This design was run with a modified .lib file in place of the original IHP SG13G2 PDK's. Gate delays, capacitances and power were changed (see the excerpt below), so these are not the results of the original IHP SG13G2. The PDK's .lef, .gds and wire RC files are unchanged.

$ cat config.mk
export PLATFORM = ihp-sg13g2
export DESIGN_NAME = rle_zero_decoder_flat
export DESIGN_NICKNAME = d
export VERILOG_FILES = /design/src/rtl/rle_zero_decoder_if.sv /design/src/rtl/rle_zero_decoder.sv /design/src/flat_wrapper.sv
export SDC_FILE = /design/constraint.sdc
export NUM_CORES = 1
export LEC_CHECK = 0
export BUFFER_PORTS_ARGS = -buffer_cell sg13g2_buf_2
export CORE_ASPECT_RATIO = 0.9
export CORE_UTILIZATION = 35
export CTS_CLUSTER_DIAMETER = 150
export DETAILED_ROUTE_END_ITERATION = 6
export HOLD_SLACK_MARGIN = 0.06
export LIB_FILES = /design/modified/sg13g2_stdcell_typ_1p20V_25C.lib
export PLACE_DENSITY = 0.54
export SYNTH_ARGS = -nofsm -noshare
export SYNTH_HDL_FRONTEND = slang
export SYNTH_SLANG_ARGS = --single-unit
export TNS_END_PERCENT = 10
$ cat constraint.sdc
create_clock -name clk -period 1 [get_ports clk]
set_input_delay 0.1 -clock clk [delete_from_list [all_inputs] [get_ports clk]]
set_output_delay 0.1 -clock clk [all_outputs]
set_load 0.02 [all_outputs]
$ cat src/rtl/rle_zero_decoder_if.sv
// rle_zero_decoder_if: token input stream, word output stream and status of the zero-run decoder
interface rle_zero_decoder_if #(
  parameter int DATA_WIDTH = 16
) ();
  logic                  in_valid;
  logic                  in_ready;
  logic [DATA_WIDTH:0]   in_token;
  logic                  in_last;
  logic                  out_valid;
  logic                  out_ready;
  logic [DATA_WIDTH-1:0] out_data;
  logic                  out_last;
  logic                  busy;
  modport master (
    output in_valid, in_token, in_last, out_ready,
    input  in_ready, out_valid, out_data, out_last, busy
  );
  modport slave (
    input  in_valid, in_token, in_last, out_ready,
    output in_ready, out_valid, out_data, out_last, busy
  );
endinterface

$ cat src/rtl/rle_zero_decoder.sv
// rle_zero_decoder: expands literal and zero-run tokens into one data word per handshake
module rle_zero_decoder #(
  parameter int DATA_WIDTH = 16,
  parameter int RUN_BITS   = 6
) (
  input logic               clk,
  input logic               arst_n_in,
  rle_zero_decoder_if.slave bus
);
  typedef enum logic [1:0] {EMPTY, LIT, RUN} state_t;
  state_t                r_state;
  logic [RUN_BITS-1:0]   r_run_cnt;
  logic [DATA_WIDTH-1:0] r_data;
  logic                  r_last_pend;
  logic                  w_out_valid;
  logic                  w_done;
  logic                  w_out_fire;
  logic                  w_in_ready;
  logic                  w_in_fire;
  logic                  w_is_run;
  assign w_out_valid = r_state != EMPTY;
  assign w_done      = (r_state == LIT) | ((r_state == RUN) & (r_run_cnt == '0));
  assign w_out_fire  = w_out_valid & bus.out_ready;
  // a finishing word frees the slot in the same cycle, so tokens stream without bubbles
  assign w_in_ready  = (r_state == EMPTY) | (w_out_fire & w_done);
  assign w_in_fire   = bus.in_valid & w_in_ready;
  assign w_is_run    = bus.in_token[DATA_WIDTH];
  assign bus.in_ready  = w_in_ready;
  assign bus.out_valid = w_out_valid;
  assign bus.out_data  = r_data;
  assign bus.out_last  = r_last_pend & w_done & w_out_valid;
  assign bus.busy      = w_out_valid;
  always_ff @(posedge clk or negedge arst_n_in) begin
    if (!arst_n_in) begin
      r_state     <= EMPTY;
      r_run_cnt   <= '0;
      r_data      <= '0;
      r_last_pend <= 1'b0;
    end else if (w_in_fire) begin
      r_state     <= w_is_run ? RUN : LIT;
      r_data      <= w_is_run ? '0 : bus.in_token[DATA_WIDTH-1:0];
      r_run_cnt   <= w_is_run ? bus.in_token[RUN_BITS-1:0] : '0;
      r_last_pend <= bus.in_last;
    end else if (w_out_fire) begin
      if (w_done) r_state <= EMPTY;
      else r_run_cnt <= r_run_cnt - 1'b1;
    end
  end
endmodule

$ cat src/flat_wrapper.sv
// flat-port wrapper written by rule: the top's interface ports become plain ports
module rle_zero_decoder_flat 
#(
  parameter int DATA_WIDTH = 16,
  parameter int RUN_BITS   = 6
)
  (clk, arst_n_in, bus_in_valid, bus_in_token, bus_in_last, bus_out_ready, bus_in_ready, bus_out_valid, bus_out_data, bus_out_last, bus_busy);
  rle_zero_decoder_if #(.DATA_WIDTH(DATA_WIDTH)) bus_i ();
  input logic clk;
  input logic arst_n_in;
  input wire logic [$bits(bus_i.in_valid)-1:0] bus_in_valid;
  input wire logic [$bits(bus_i.in_token)-1:0] bus_in_token;
  input wire logic [$bits(bus_i.in_last)-1:0] bus_in_last;
  input wire logic [$bits(bus_i.out_ready)-1:0] bus_out_ready;
  output wire logic [$bits(bus_i.in_ready)-1:0] bus_in_ready;
  output wire logic [$bits(bus_i.out_valid)-1:0] bus_out_valid;
  output wire logic [$bits(bus_i.out_data)-1:0] bus_out_data;
  output wire logic [$bits(bus_i.out_last)-1:0] bus_out_last;
  output wire logic [$bits(bus_i.busy)-1:0] bus_busy;
  assign bus_i.in_valid = bus_in_valid;
  assign bus_i.in_token = bus_in_token;
  assign bus_i.in_last = bus_in_last;
  assign bus_i.out_ready = bus_out_ready;
  assign bus_in_ready = bus_i.in_ready;
  assign bus_out_valid = bus_i.out_valid;
  assign bus_out_data = bus_i.out_data;
  assign bus_out_last = bus_i.out_last;
  assign bus_busy = bus_i.busy;
  rle_zero_decoder #(.DATA_WIDTH(DATA_WIDTH), .RUN_BITS(RUN_BITS)) u_core (.clk(clk), .arst_n_in(arst_n_in), .bus(bus_i));
endmodule
$ cat ihp-sg13g2_excerpts/config.mk
# Some lines of ihp-sg13g2/config.mk
# The design's config.mk overrides what is set with ?=.
export DONT_USE_CELLS += \
sg13g2_lgcp_1 \
sg13g2_sighold \
sg13g2_slgcp_1 \
sg13g2_dfrbp_2
export CORE_MARGIN ?= 17.5
export PLACE_DENSITY ?= 0.65
export MIN_ROUTING_LAYER    ?= Metal2
export MAX_ROUTING_LAYER    ?= Metal5
$ cat ihp-sg13g2_excerpts/tech.lef
# Some lines of ihp-sg13g2/lef/sg13g2_tech.lef
LAYER Metal1
  TYPE ROUTING ;
  DIRECTION HORIZONTAL ;
  PITCH 0.42 ;
  WIDTH 0.16 ;
END Metal1
LAYER Metal2
  TYPE ROUTING ;
  DIRECTION VERTICAL ;
  PITCH 0.48 ;
  WIDTH 0.20 ;
END Metal2
LAYER Metal3
  TYPE ROUTING ;
  DIRECTION HORIZONTAL ;
  PITCH 0.42 ;
  WIDTH 0.20 ;
END Metal3
LAYER Metal4
  TYPE ROUTING ;
  DIRECTION VERTICAL ;
  PITCH 0.48 ;
  WIDTH 0.20 ;
END Metal4
LAYER Metal5
  TYPE ROUTING ;
  DIRECTION HORIZONTAL ;
  PITCH 0.42 ;
  WIDTH 0.20 ;
END Metal5
# Some lines of ihp-sg13g2/lef/sg13g2_stdcell.lef
SITE CoreSite
  CLASS CORE ;
  SIZE 0.48 BY 3.78 ;
END CoreSite
$ cat ihp-sg13g2_excerpts/setRC.tcl
# Some lines of ihp-sg13g2/setRC.tcl
# kohm/um and pF/um, for estimates until the routed wires are extracted.
set_layer_rc -layer Metal2 -resistance 2.53519E-03 -capacitance 1.69121E-04
set_layer_rc -layer Metal3 -resistance 1.54329E-03 -capacitance 1.82832E-04
set_layer_rc -layer Metal4 -resistance 6.31424E-04 -capacitance 1.66454E-04
set_layer_rc -layer Metal5 -resistance 6.84051E-04 -capacitance 8.57431E-05
set_wire_rc -signal -resistance 2.07259E-03 -capacitance 1.73072E-04
set_wire_rc -clock -resistance 2.48603E-03 -capacitance 1.44812E-04
$ cat ihp-sg13g2_excerpts/modified/cells.lib
/* modified .lib (not the original values) */
/* An excerpt, not the whole library; the values are the modified ones that the flow read. It holds,
   for a selection of cell families, the type with the most total area after synthesis. Some cells
   of the worst setup path after layout are included. Some of that path's arcs have their delay
   table, with only the index points near the path's slews and loads. The other tables are samples,
   cut to their first index points. Other cells, attributes and tables are omitted. */
/* /design/modified/sg13g2_stdcell_typ_1p20V_25C.lib (modified) */
library (sg13g2_stdcell_typ_1p20V_25C) {
  delay_model : table_lookup;
  capacitive_load_unit (1,pf);
  leakage_power_unit : "1pW";
  time_unit : "1ns";
  voltage_unit : "1V";
  nom_voltage : 1.2;
  power_lut_template (POWER_7x7ds1) {
    variable_1 : input_transition_time;
    variable_2 : total_output_net_capacitance;
  }
  lu_table_template (TIMING_DELAY_7x7ds1) {
    variable_1 : input_net_transition;
    variable_2 : total_output_net_capacitance;
  }
  power_lut_template (passive_POWER_7x1ds1) {
    variable_1 : input_transition_time;
  }
  cell (sg13g2_a21oi_1) {
    area : 9.072;
    cell_leakage_power : 45.7908;
    pin (Y) {
      direction : "output";
      function : "!((A1*A2)+B1)";
      timing () {
        related_pin : "A1";
        timing_sense : negative_unate;
        timing_type : combinational;
        cell_rise (TIMING_DELAY_7x7ds1) {
          index_1 ("0.0186, 0.0966");
          index_2 ("0.001, 0.0234");
          values ( \
            "0.0487866, 0.185851", \
            "0.0755537, 0.219608" \
          );
        }
      }
    }
    pin (A1) {
      direction : "input";
      capacitance : 0.00406879;
      rise_capacitance : 0.00403099;
      fall_capacitance : 0.00410659;
    }
    pin (A2) {
      direction : "input";
      capacitance : 0.00411681;
      rise_capacitance : 0.00417936;
      fall_capacitance : 0.00405427;
    }
    pin (B1) {
      direction : "input";
      capacitance : 0.00388569;
      rise_capacitance : 0.00398088;
      fall_capacitance : 0.00379052;
    }
  }
  cell (sg13g2_and2_1) {
    area : 9.072;
    cell_leakage_power : 99.0792;
    pin (X) {
      direction : "output";
      function : "(A*B)";
      timing () {
        related_pin : "B";
        timing_sense : positive_unate;
        timing_type : combinational;
        cell_rise (TIMING_DELAY_7x7ds1) {
          index_1 ("0.0186, 0.0966");
          index_2 ("0.001, 0.0234");
          values ( \
            "0.0793681, 0.156472", \
            "0.113996, 0.191984" \
          );
        }
      }
    }
    pin (A) {
      direction : "input";
      capacitance : 0.00302565;
      rise_capacitance : 0.0030278;
      fall_capacitance : 0.00302348;
    }
    pin (B) {
      direction : "input";
      capacitance : 0.00301798;
      rise_capacitance : 0.0030815;
      fall_capacitance : 0.00295446;
    }
  }
  cell (sg13g2_buf_2) {
    area : 9.072;
    pin (X) {
      direction : "output";
      function : "A";
      timing () {
        related_pin : "A";
        timing_sense : positive_unate;
        timing_type : combinational;
        cell_rise (TIMING_DELAY_7x7ds1) {
          index_1 ("0.0186, 0.0966, 0.174");
          index_2 ("0.001, 0.0468");
          values ( \
            "0.0342017, 0.0769832", \
            "0.0570401, 0.100481", \
            "0.0718171, 0.116162" \
          );
        }
      }
    }
    pin (A) {
      direction : "input";
      capacitance : 0.00251449;
      rise_capacitance : 0.00255648;
      fall_capacitance : 0.0024725;
    }
  }
  cell (sg13g2_buf_8) {
    area : 23.5872;
    cell_leakage_power : 284.003;
    pin (X) {
      direction : "output";
      function : "A";
    }
    pin (A) {
      direction : "input";
      capacitance : 0.00822315;
      rise_capacitance : 0.0083605;
      fall_capacitance : 0.00808581;
    }
  }
  cell (sg13g2_dfrbpq_1) {
    area : 48.9888;
    cell_leakage_power : 362.466;
    pin (Q) {
      direction : "output";
      function : "IQ";
      timing () {
        related_pin : "CLK";
        timing_sense : non_unate;
        timing_type : rising_edge;
        cell_fall (TIMING_DELAY_7x7ds1) {
          index_1 ("0.0186, 0.0966");
          index_2 ("0.001, 0.0234, 0.039, 0.0648");
          values ( \
            "0.104914, 0.1422, 0.165737, 0.204584", \
            "0.130488, 0.16786, 0.19149, 0.230317" \
          );
        }
      }
    }
    pin (CLK) {
      direction : "input";
      capacitance : 0.00274198;
      rise_capacitance : 0.00293966;
      fall_capacitance : 0.00251136;
      internal_power () {
        rise_power (passive_POWER_7x1ds1) {
          index_1 ("0.0186, 0.0966");
          values ( \
            "0.0134771, 0.0130058" \
          );
        }
      }
    }
    pin (D) {
      direction : "input";
      capacitance : 0.00140542;
      rise_capacitance : 0.00139543;
      fall_capacitance : 0.00141542;
    }
    pin (RESET_B) {
      direction : "input";
      capacitance : 0.00503579;
      rise_capacitance : 0.00504562;
      fall_capacitance : 0.0050276;
    }
    ff (IQ,IQN) {
      clear : "RESET_B'";
      clocked_on : "CLK";
      next_state : "D";
    }
  }
  cell (sg13g2_inv_1) {
    area : 5.4432;
    cell_leakage_power : 24.5712;
    pin (Y) {
      direction : "output";
      function : "!(A)";
      timing () {
        related_pin : "A";
        timing_sense : negative_unate;
        timing_type : combinational;
        cell_rise (TIMING_DELAY_7x7ds1) {
          index_1 ("0.0186, 0.0966, 0.174");
          index_2 ("0.001, 0.0234, 0.039");
          values ( \
            "0.0131614, 0.054334, 0.0820077", \
            "0.0254934, 0.0815226, 0.110299", \
            "0.031654, 0.103059, 0.135192" \
          );
        }
      }
    }
    pin (A) {
      direction : "input";
      capacitance : 0.00407178;
      rise_capacitance : 0.00414526;
      fall_capacitance : 0.00399831;
    }
  }
  cell (sg13g2_mux2_1) {
    area : 18.144;
    cell_leakage_power : 128.096;
    pin (X) {
      direction : "output";
      function : "(!S*A0)+(S*A1)";
      timing () {
        related_pin : "A1";
        timing_sense : positive_unate;
        timing_type : combinational;
        cell_rise (TIMING_DELAY_7x7ds1) {
          index_1 ("0.0966, 0.174, 0.3294");
          index_2 ("0.001, 0.0234, 0.039");
          values ( \
            "0.0705408, 0.119936, 0.148841", \
            "0.0851011, 0.136163, 0.165158", \
            "0.105698, 0.16034, 0.189413" \
          );
        }
      }
    }
    pin (A0) {
      direction : "input";
      capacitance : 0.00380935;
      rise_capacitance : 0.00386752;
      fall_capacitance : 0.00375117;
    }
    pin (A1) {
      direction : "input";
      capacitance : 0.00395192;
      rise_capacitance : 0.00400985;
      fall_capacitance : 0.00389398;
    }
    pin (S) {
      direction : "input";
      capacitance : 0.00691892;
      rise_capacitance : 0.00698233;
      fall_capacitance : 0.00685552;
    }
  }
  cell (sg13g2_nand2b_1) {
    area : 9.072;
    cell_leakage_power : 63.0228;
    pin (Y) {
      direction : "output";
      function : "!(!A_N*B)";
      timing () {
        related_pin : "A_N";
        timing_sense : positive_unate;
        timing_type : combinational;
        cell_rise (TIMING_DELAY_7x7ds1) {
          index_1 ("0.0186, 0.0966");
          index_2 ("0.001, 0.0234, 0.039");
          values ( \
            "0.0338584, 0.0764159, 0.104705", \
            "0.0555367, 0.0984653, 0.126875" \
          );
        }
      }
      internal_power () {
        related_pin : "B";
        rise_power (POWER_7x7ds1) {
          index_1 ("0.0186, 0.0966");
          index_2 ("0.001, 0.0234");
          values ( \
            "0.00272969, 0.00293427", \
            "0.00253639, 0.00275803" \
          );
        }
      }
    }
    pin (A_N) {
      direction : "input";
      capacitance : 0.00253366;
      rise_capacitance : 0.00256747;
      fall_capacitance : 0.00249985;
    }
    pin (B) {
      direction : "input";
      capacitance : 0.00341867;
      rise_capacitance : 0.00355239;
      fall_capacitance : 0.00328496;
    }
  }
  cell (sg13g2_nor2_1) {
    area : 7.2576;
    cell_leakage_power : 46.4372;
    pin (Y) {
      direction : "output";
      function : "!(A+B)";
    }
    pin (A) {
      direction : "input";
      capacitance : 0.00331434;
      rise_capacitance : 0.00328328;
      fall_capacitance : 0.00334541;
    }
    pin (B) {
      direction : "input";
      capacitance : 0.00318178;
      rise_capacitance : 0.00326212;
      fall_capacitance : 0.00310142;
    }
  }
  cell (sg13g2_nor4_2) {
    area : 21.7728;
    pin (Y) {
      direction : "output";
      function : "!(A+B+C+D)";
      timing () {
        related_pin : "C";
        timing_sense : negative_unate;
        timing_type : combinational;
        cell_rise (TIMING_DELAY_7x7ds1) {
          index_1 ("0.0186, 0.0966");
          index_2 ("0.001, 0.0468");
          values ( \
            "0.0686172, 0.274879", \
            "0.0863737, 0.294472" \
          );
        }
      }
    }
    pin (A) {
      direction : "input";
      capacitance : 0.00627718;
      rise_capacitance : 0.00620466;
      fall_capacitance : 0.00634969;
    }
    pin (B) {
      direction : "input";
      capacitance : 0.0062317;
      rise_capacitance : 0.00621279;
      fall_capacitance : 0.00625061;
    }
    pin (C) {
      direction : "input";
      capacitance : 0.00618255;
      rise_capacitance : 0.00621316;
      fall_capacitance : 0.00615193;
    }
    pin (D) {
      direction : "input";
      capacitance : 0.00603203;
      rise_capacitance : 0.00623336;
      fall_capacitance : 0.00583069;
    }
  }
  cell (sg13g2_o21ai_1) {
    area : 9.072;
    cell_leakage_power : 79.7832;
    pin (Y) {
      direction : "output";
      function : "!((A1+A2)*B1)";
      timing () {
        related_pin : "A1";
        timing_sense : negative_unate;
        timing_type : combinational;
        cell_rise (TIMING_DELAY_7x7ds1) {
          index_1 ("0.0186, 0.0966, 0.174");
          index_2 ("0.001, 0.0234, 0.039");
          values ( \
            "0.0534732, 0.178902, 0.264787", \
            "0.0762786, 0.204826, 0.290938", \
            "0.0911072, 0.227012, 0.313439" \
          );
        }
      }
      internal_power () {
        related_pin : "B1";
        rise_power (POWER_7x7ds1) {
          index_1 ("0.0186, 0.0966");
          index_2 ("0.001, 0.0234, 0.039");
          values ( \
            "0.00217494, 0.00283448, 0.00282469", \
            "0.00197797, 0.00253137, 0.00258141" \
          );
        }
      }
    }
    pin (A1) {
      direction : "input";
      capacitance : 0.00407958;
      rise_capacitance : 0.00419166;
      fall_capacitance : 0.00396749;
    }
    pin (A2) {
      direction : "input";
      capacitance : 0.00404213;
      rise_capacitance : 0.00426832;
      fall_capacitance : 0.00381593;
    }
    pin (B1) {
      direction : "input";
      capacitance : 0.00388365;
      rise_capacitance : 0.00399254;
      fall_capacitance : 0.00377476;
    }
  }
  cell (sg13g2_or2_1) {
    area : 9.072;
    cell_leakage_power : 86.1713;
    pin (X) {
      direction : "output";
      function : "(A+B)";
      timing () {
        related_pin : "A";
        timing_sense : positive_unate;
        timing_type : combinational;
        cell_rise (TIMING_DELAY_7x7ds1) {
          index_1 ("0.0186, 0.0966, 0.174");
          index_2 ("0.001, 0.0234");
          values ( \
            "0.0552394, 0.119894", \
            "0.0916598, 0.156827", \
            "0.115147, 0.181167" \
          );
        }
      }
    }
    pin (A) {
      direction : "input";
      capacitance : 0.00271563;
      rise_capacitance : 0.00270523;
      fall_capacitance : 0.00272601;
    }
    pin (B) {
      direction : "input";
      capacitance : 0.00252683;
      rise_capacitance : 0.00258386;
      fall_capacitance : 0.0024698;
    }
  }
}
The following results are with the modified .lib, not the original.
# Cells and area after synthesis, for the excerpt's cell types
# synth_cells_by_type
cell_type	n	total_area_um2
dfrbpq_1	25	1224.7
o21ai_1	22	199.6
nand2b_1	21	190.5
a21oi_1	9	81.6
buf_8	2	47.2
mux2_1	2	36.3
nor2_1	5	36.3
inv_1	6	32.7
and2_1	3	27.2
nor4_2	1	21.8
or2_1	2	18.1
types not in the excerpt (16)	49	468.0
total	147	2384.0

# Worst setup path after layout, arc by arc
# Extracted parasitics: loads include the wires, and delays are computed at the effective capacitance, not at the whole load.
# layout_path_start
path_kind	flip-flop to output port
launch_clock_arrival_ns	0.1106
# layout_arcs
cell_type	pins	edges	wire_delay_in_ns	in_slew_ns	fanout	load_pF	arc_delay_ns
dfrbpq_1	CLK -> Q	rise -> fall	0.0000	0.0288	7	0.0314	0.1574
nor4_2	C -> Y	fall -> rise	0.0005	0.0692	3	0.0148	0.1427
and2_1	A -> X	rise -> rise	0.0001	0.1355	3	0.0206	0.1909
mux2_1	A1 -> X	rise -> rise	0.0003	0.1064	1	0.0044	0.0800
and2_1	B -> X	rise -> rise	0.0000	0.0262	1	0.0041	0.0934
buf_2	A -> X	rise -> rise	0.0000	0.0339	1	0.0225	0.0586
# layout_path_end
t_arrival_ns	0.8348
required_ns	0.9000
slack_ns	0.0652

The following results are with the modified .lib, not the original.
==> flow_summary.json <==
{
  "yosys_most_used_dff": "dfrbpq_1",
  "slowest_stage": "and2_1",
  "clock_path_buffers": 2,
  "cts_inserted_buffers": 5,
  "finalCritPeriodShare_pct": 93.5,
  "clock_tree.htree_level_count": 2,
  "fp.coreArea_sq_mm": 0.00653,
  "synth_sequential_area_ratio_pct": 51.4,
  "post_synth_num_cell_types": 27,
  "nNetsFinal": 225,
  "final_global_route_overflow_total": 0,
  "clk_transition_reported_paths_ns": 0.03,
  "drv.max_cap_violation_count": 0,
  "vdd_ir_drop_max_mv": 13.4,
  "cts.sinks": 25,
  "antennaDiodeCount": 0,
  "start_util_pct": 36.5,
  "area_growth_pct": 21.2,
  "syn_inst_count": 147,
  "relSlewSlack_pct": 91.2,
  "layout-drive-gt1-share_pct": 28.4,
  "ys_ff_latch": 25,
  "worst_reg2reg_path_depth": 5,
  "routed_wl_um": 4700,
  "synth.yosys.warnings": 1,
  "nWellTaps": 0,
  "timing.critical_path.fanout_max": 7,
  "report.power.total_uw": 4250,
  "timing.fmax_ghz": 1.07,
  "slew_violations": 0,
  "route.vias.total": 1152,
  "synthDominantCellAreaShare_pct": 51.4,
  "die-area_sq_mm": 0.0138,
  "post_synth_instance_area_sq_mm": 0.00238,
  "dr.pass1.iters": 4,
  "worst_ep_arrival_time_ns": 0.83,
  "start_kind": "flop",
  "finalCriticalPeriod_ns": 0.935,
  "drc": 0,
  "detailedRoute.firstIterationViolations": 51,
  "cts_tree": "done",
  "crit_path_end": "bus_out_last",
  "crit_type": "reg2out",
  "p_leak_uw": 0.0945,
  "cts_hold_repair.buffers": 0,
  "antenna_left": 0,
  "cp_common_cell": "and2_1",
  "grt_antenna_before_repair": 0,
  "regToRegSetupSlack_ns": 0.07,
  "clk_root_buffer_cell": "buf_4",
  "metal3_wl_post_dr_um": 2120,
  "worstPathCellList": "nor4_2, and2_1, mux2_1, and2_1, buf_2",
  "post-dp-hpwl_um": 3870,
  "timing.final.ws_setup_ns": 0.0652,
  "grt.total_usage_pct": 4.91,
  "dp_worst_setup_slack_ns": 0.0901,
  "reg_to_reg_endpoint": "u_core.r_run_cnt[5]",
  "gp_congestion": 0.472,
  "worstHoldPathType": "in2reg",
  "synth_top_area_cell": "dfrbpq_1",
  "multi_input_gate_area_sq_mm": 0.00103,
  "post-synth-top-count-cell": "dfrbpq_1",
  "dpl.cell_count": 196,
  "rsz_0062_raised_after_global_routing": "no",
  "sum_of_metal4_wire_segment_lengths_after_detailed_routing_um": 18,
  "num-fill-cells": 410,
  "regToRegStartpoint": "u_core.r_run_cnt[0]",
  "finalHoldViolCount": 0,
  "floorplan.die.height_um": 113,
  "wirelength_metal2_um": 2560,
  "cp_startpoint": "u_core.r_run_cnt[0]",
  "worstSetupEndpointType": "output pin",
  "status": "completed",
  "fin_worst_skew_ns": 0.00236,
  "vias_per_cell": 5.65,
  "synth.net_count": 169,
  "global_route_wire_length_before_repair_um": 7480,
  "io_buffers": 41,
  "core.rowCount": 20,
  "cp_slowest_stage_delay_ns": 0.19,
  "synth_area_leaders": "dfrbpq_1 51%, o21ai_1 8.4%, nand2b_1 8.0%",
  "seq_area_sq_mm": 0.00122,
  "setup_total_negative_slack_ns": 0,
  "top_level_pins": 42,
  "synth_commonest_cells": "25 x dfrbpq_1, 22 x nand2_1, 22 x o21ai_1, 21 x nand2b_1, 9 x a21oi_1",
  "via_count_of_the_first_global_routing_pass": 1222,
  "drv_fanout": 0,
  "clk-insertion-delay-late_ns": 0.11,
  "fin_cells": 204,
  "syn_area_per_cell_sq_um": 16.2,
  "grt_max_degree": 9,
  "worstMarginPinSlew_ns": 0.221,
  "setup_violations": 0,
  "power.density_mw_per_mm2": 1470,
  "wl_per_cell_um": 23.0,
  "crit_required_ns": 0.90,
  "die-width_um": 122
}
## worst min path at each step
stage                                        from                      end  cells after the start
after floorplan                         arst_n_in   u_core.bus.out_data[0]                      0
after global placement    u_core.bus.out_data[12]  u_core.bus.out_data[12]                      2
after detailed placement  u_core.bus.out_data[14]  u_core.bus.out_data[14]                      2
after CTS                         bus_in_token[8]   u_core.bus.out_data[8]                      3
after global routing              bus_in_token[8]   u_core.bus.out_data[8]                      3
final                             bus_in_token[8]   u_core.bus.out_data[8]                      3
## kinds of logic (layout without fill, tap and decap cells)
kind of cell / after synthesis / count (layout) / synth area share (%)
DFF: 25 / 25 / 51.4
buffers and inverters: 13 / 70 / 5.48
and+or+nand+nor: 67 / 67 / 25.1
AOI/OAI and AO/OA: 40 / 40 / 16.5
muxes: 2 / 2 / 1.52
## registers in the layout (all words and copies together), names as in the netlist
signal,flops
u_core.bus.out_data,16
u_core.r_last_pend,1
u_core.r_run_cnt,6
u_core.r_state,2
## report_power, final
group          internal (uW)  total, uW  switching [uW]
combinational            487       1160             669
sequential              2460       2680             223
clock                    208        414             205
total                   3160       4250            1100
## critical path: cells and delay by family (launching register included)
| family | cells | cell delay (ns) |
|---|---|---|
| AND/OR/NAND/NOR | 3 | 0.42 |
| buffers and inverters | 1 | 0.06 |
| flip-flops | 1 | 0.16 |
| multiplexers | 1 | 0.08 |
## timing repair
action	in CTS	in global routing
setup buffers	0	0
endpoints found under the setup margin	0	1
gates resized for setup	0	1
## through the flow
stage | hold slack (ns) | cell area, sq um | utilization (%)
2_1_floorplan | 0.166 | 2380 | -
6_report | 0.106 | 2890 | 44.2
3_5_place_dp | 0.187 | 2790 | 42.6
4_1_cts | 0.0987 | 2880 | 44.2
5_1_grt | 0.0987 | 2890 | 44.2
3_3_place_gp | 0.184 | 2790 | 42.6
## routing by layer
| metal | GRT usage (%) | share of wire (%) | vias up |
|---|---|---|---|
| Metal5 | 0 | 0 | - |
| Metal2 | 11.3 | 55 | 510 |
| Metal1 | - | - | 636 |
| Metal4 | 0 | 0.38 | 0 |
| Metal3 | 8.58 | 45 | 6 |
## placed cells by master, fill, tap and decap left out
cell	n
a21o_1	2
a21oi_1	9
a21oi_2	2
a221oi_1	1
a22oi_1	4
and2_1	3
and3_1	1
and4_1	1
buf_1	11
buf_2	46
buf_4	7
dfrbpq_1	25
inv_1	6
mux2_1	2
nand2_1	22
nand2b_1	21
nand2b_2	1
nand3_1	3
nand3b_1	1
nand4_1	2
nor2_1	5
nor2b_2	1
nor3_1	2
nor4_2	1
o21ai_1	22
or2_1	2
or4_1	1
## final cells by class
class                      count  area share [%]
sequential                    25            42.4
clock buffer                   8            3.45
multi-input combinational    109            35.7
timing repair buffer          56            17.3
inverter                       6            1.13
Power figures use the tool's default switching activity.
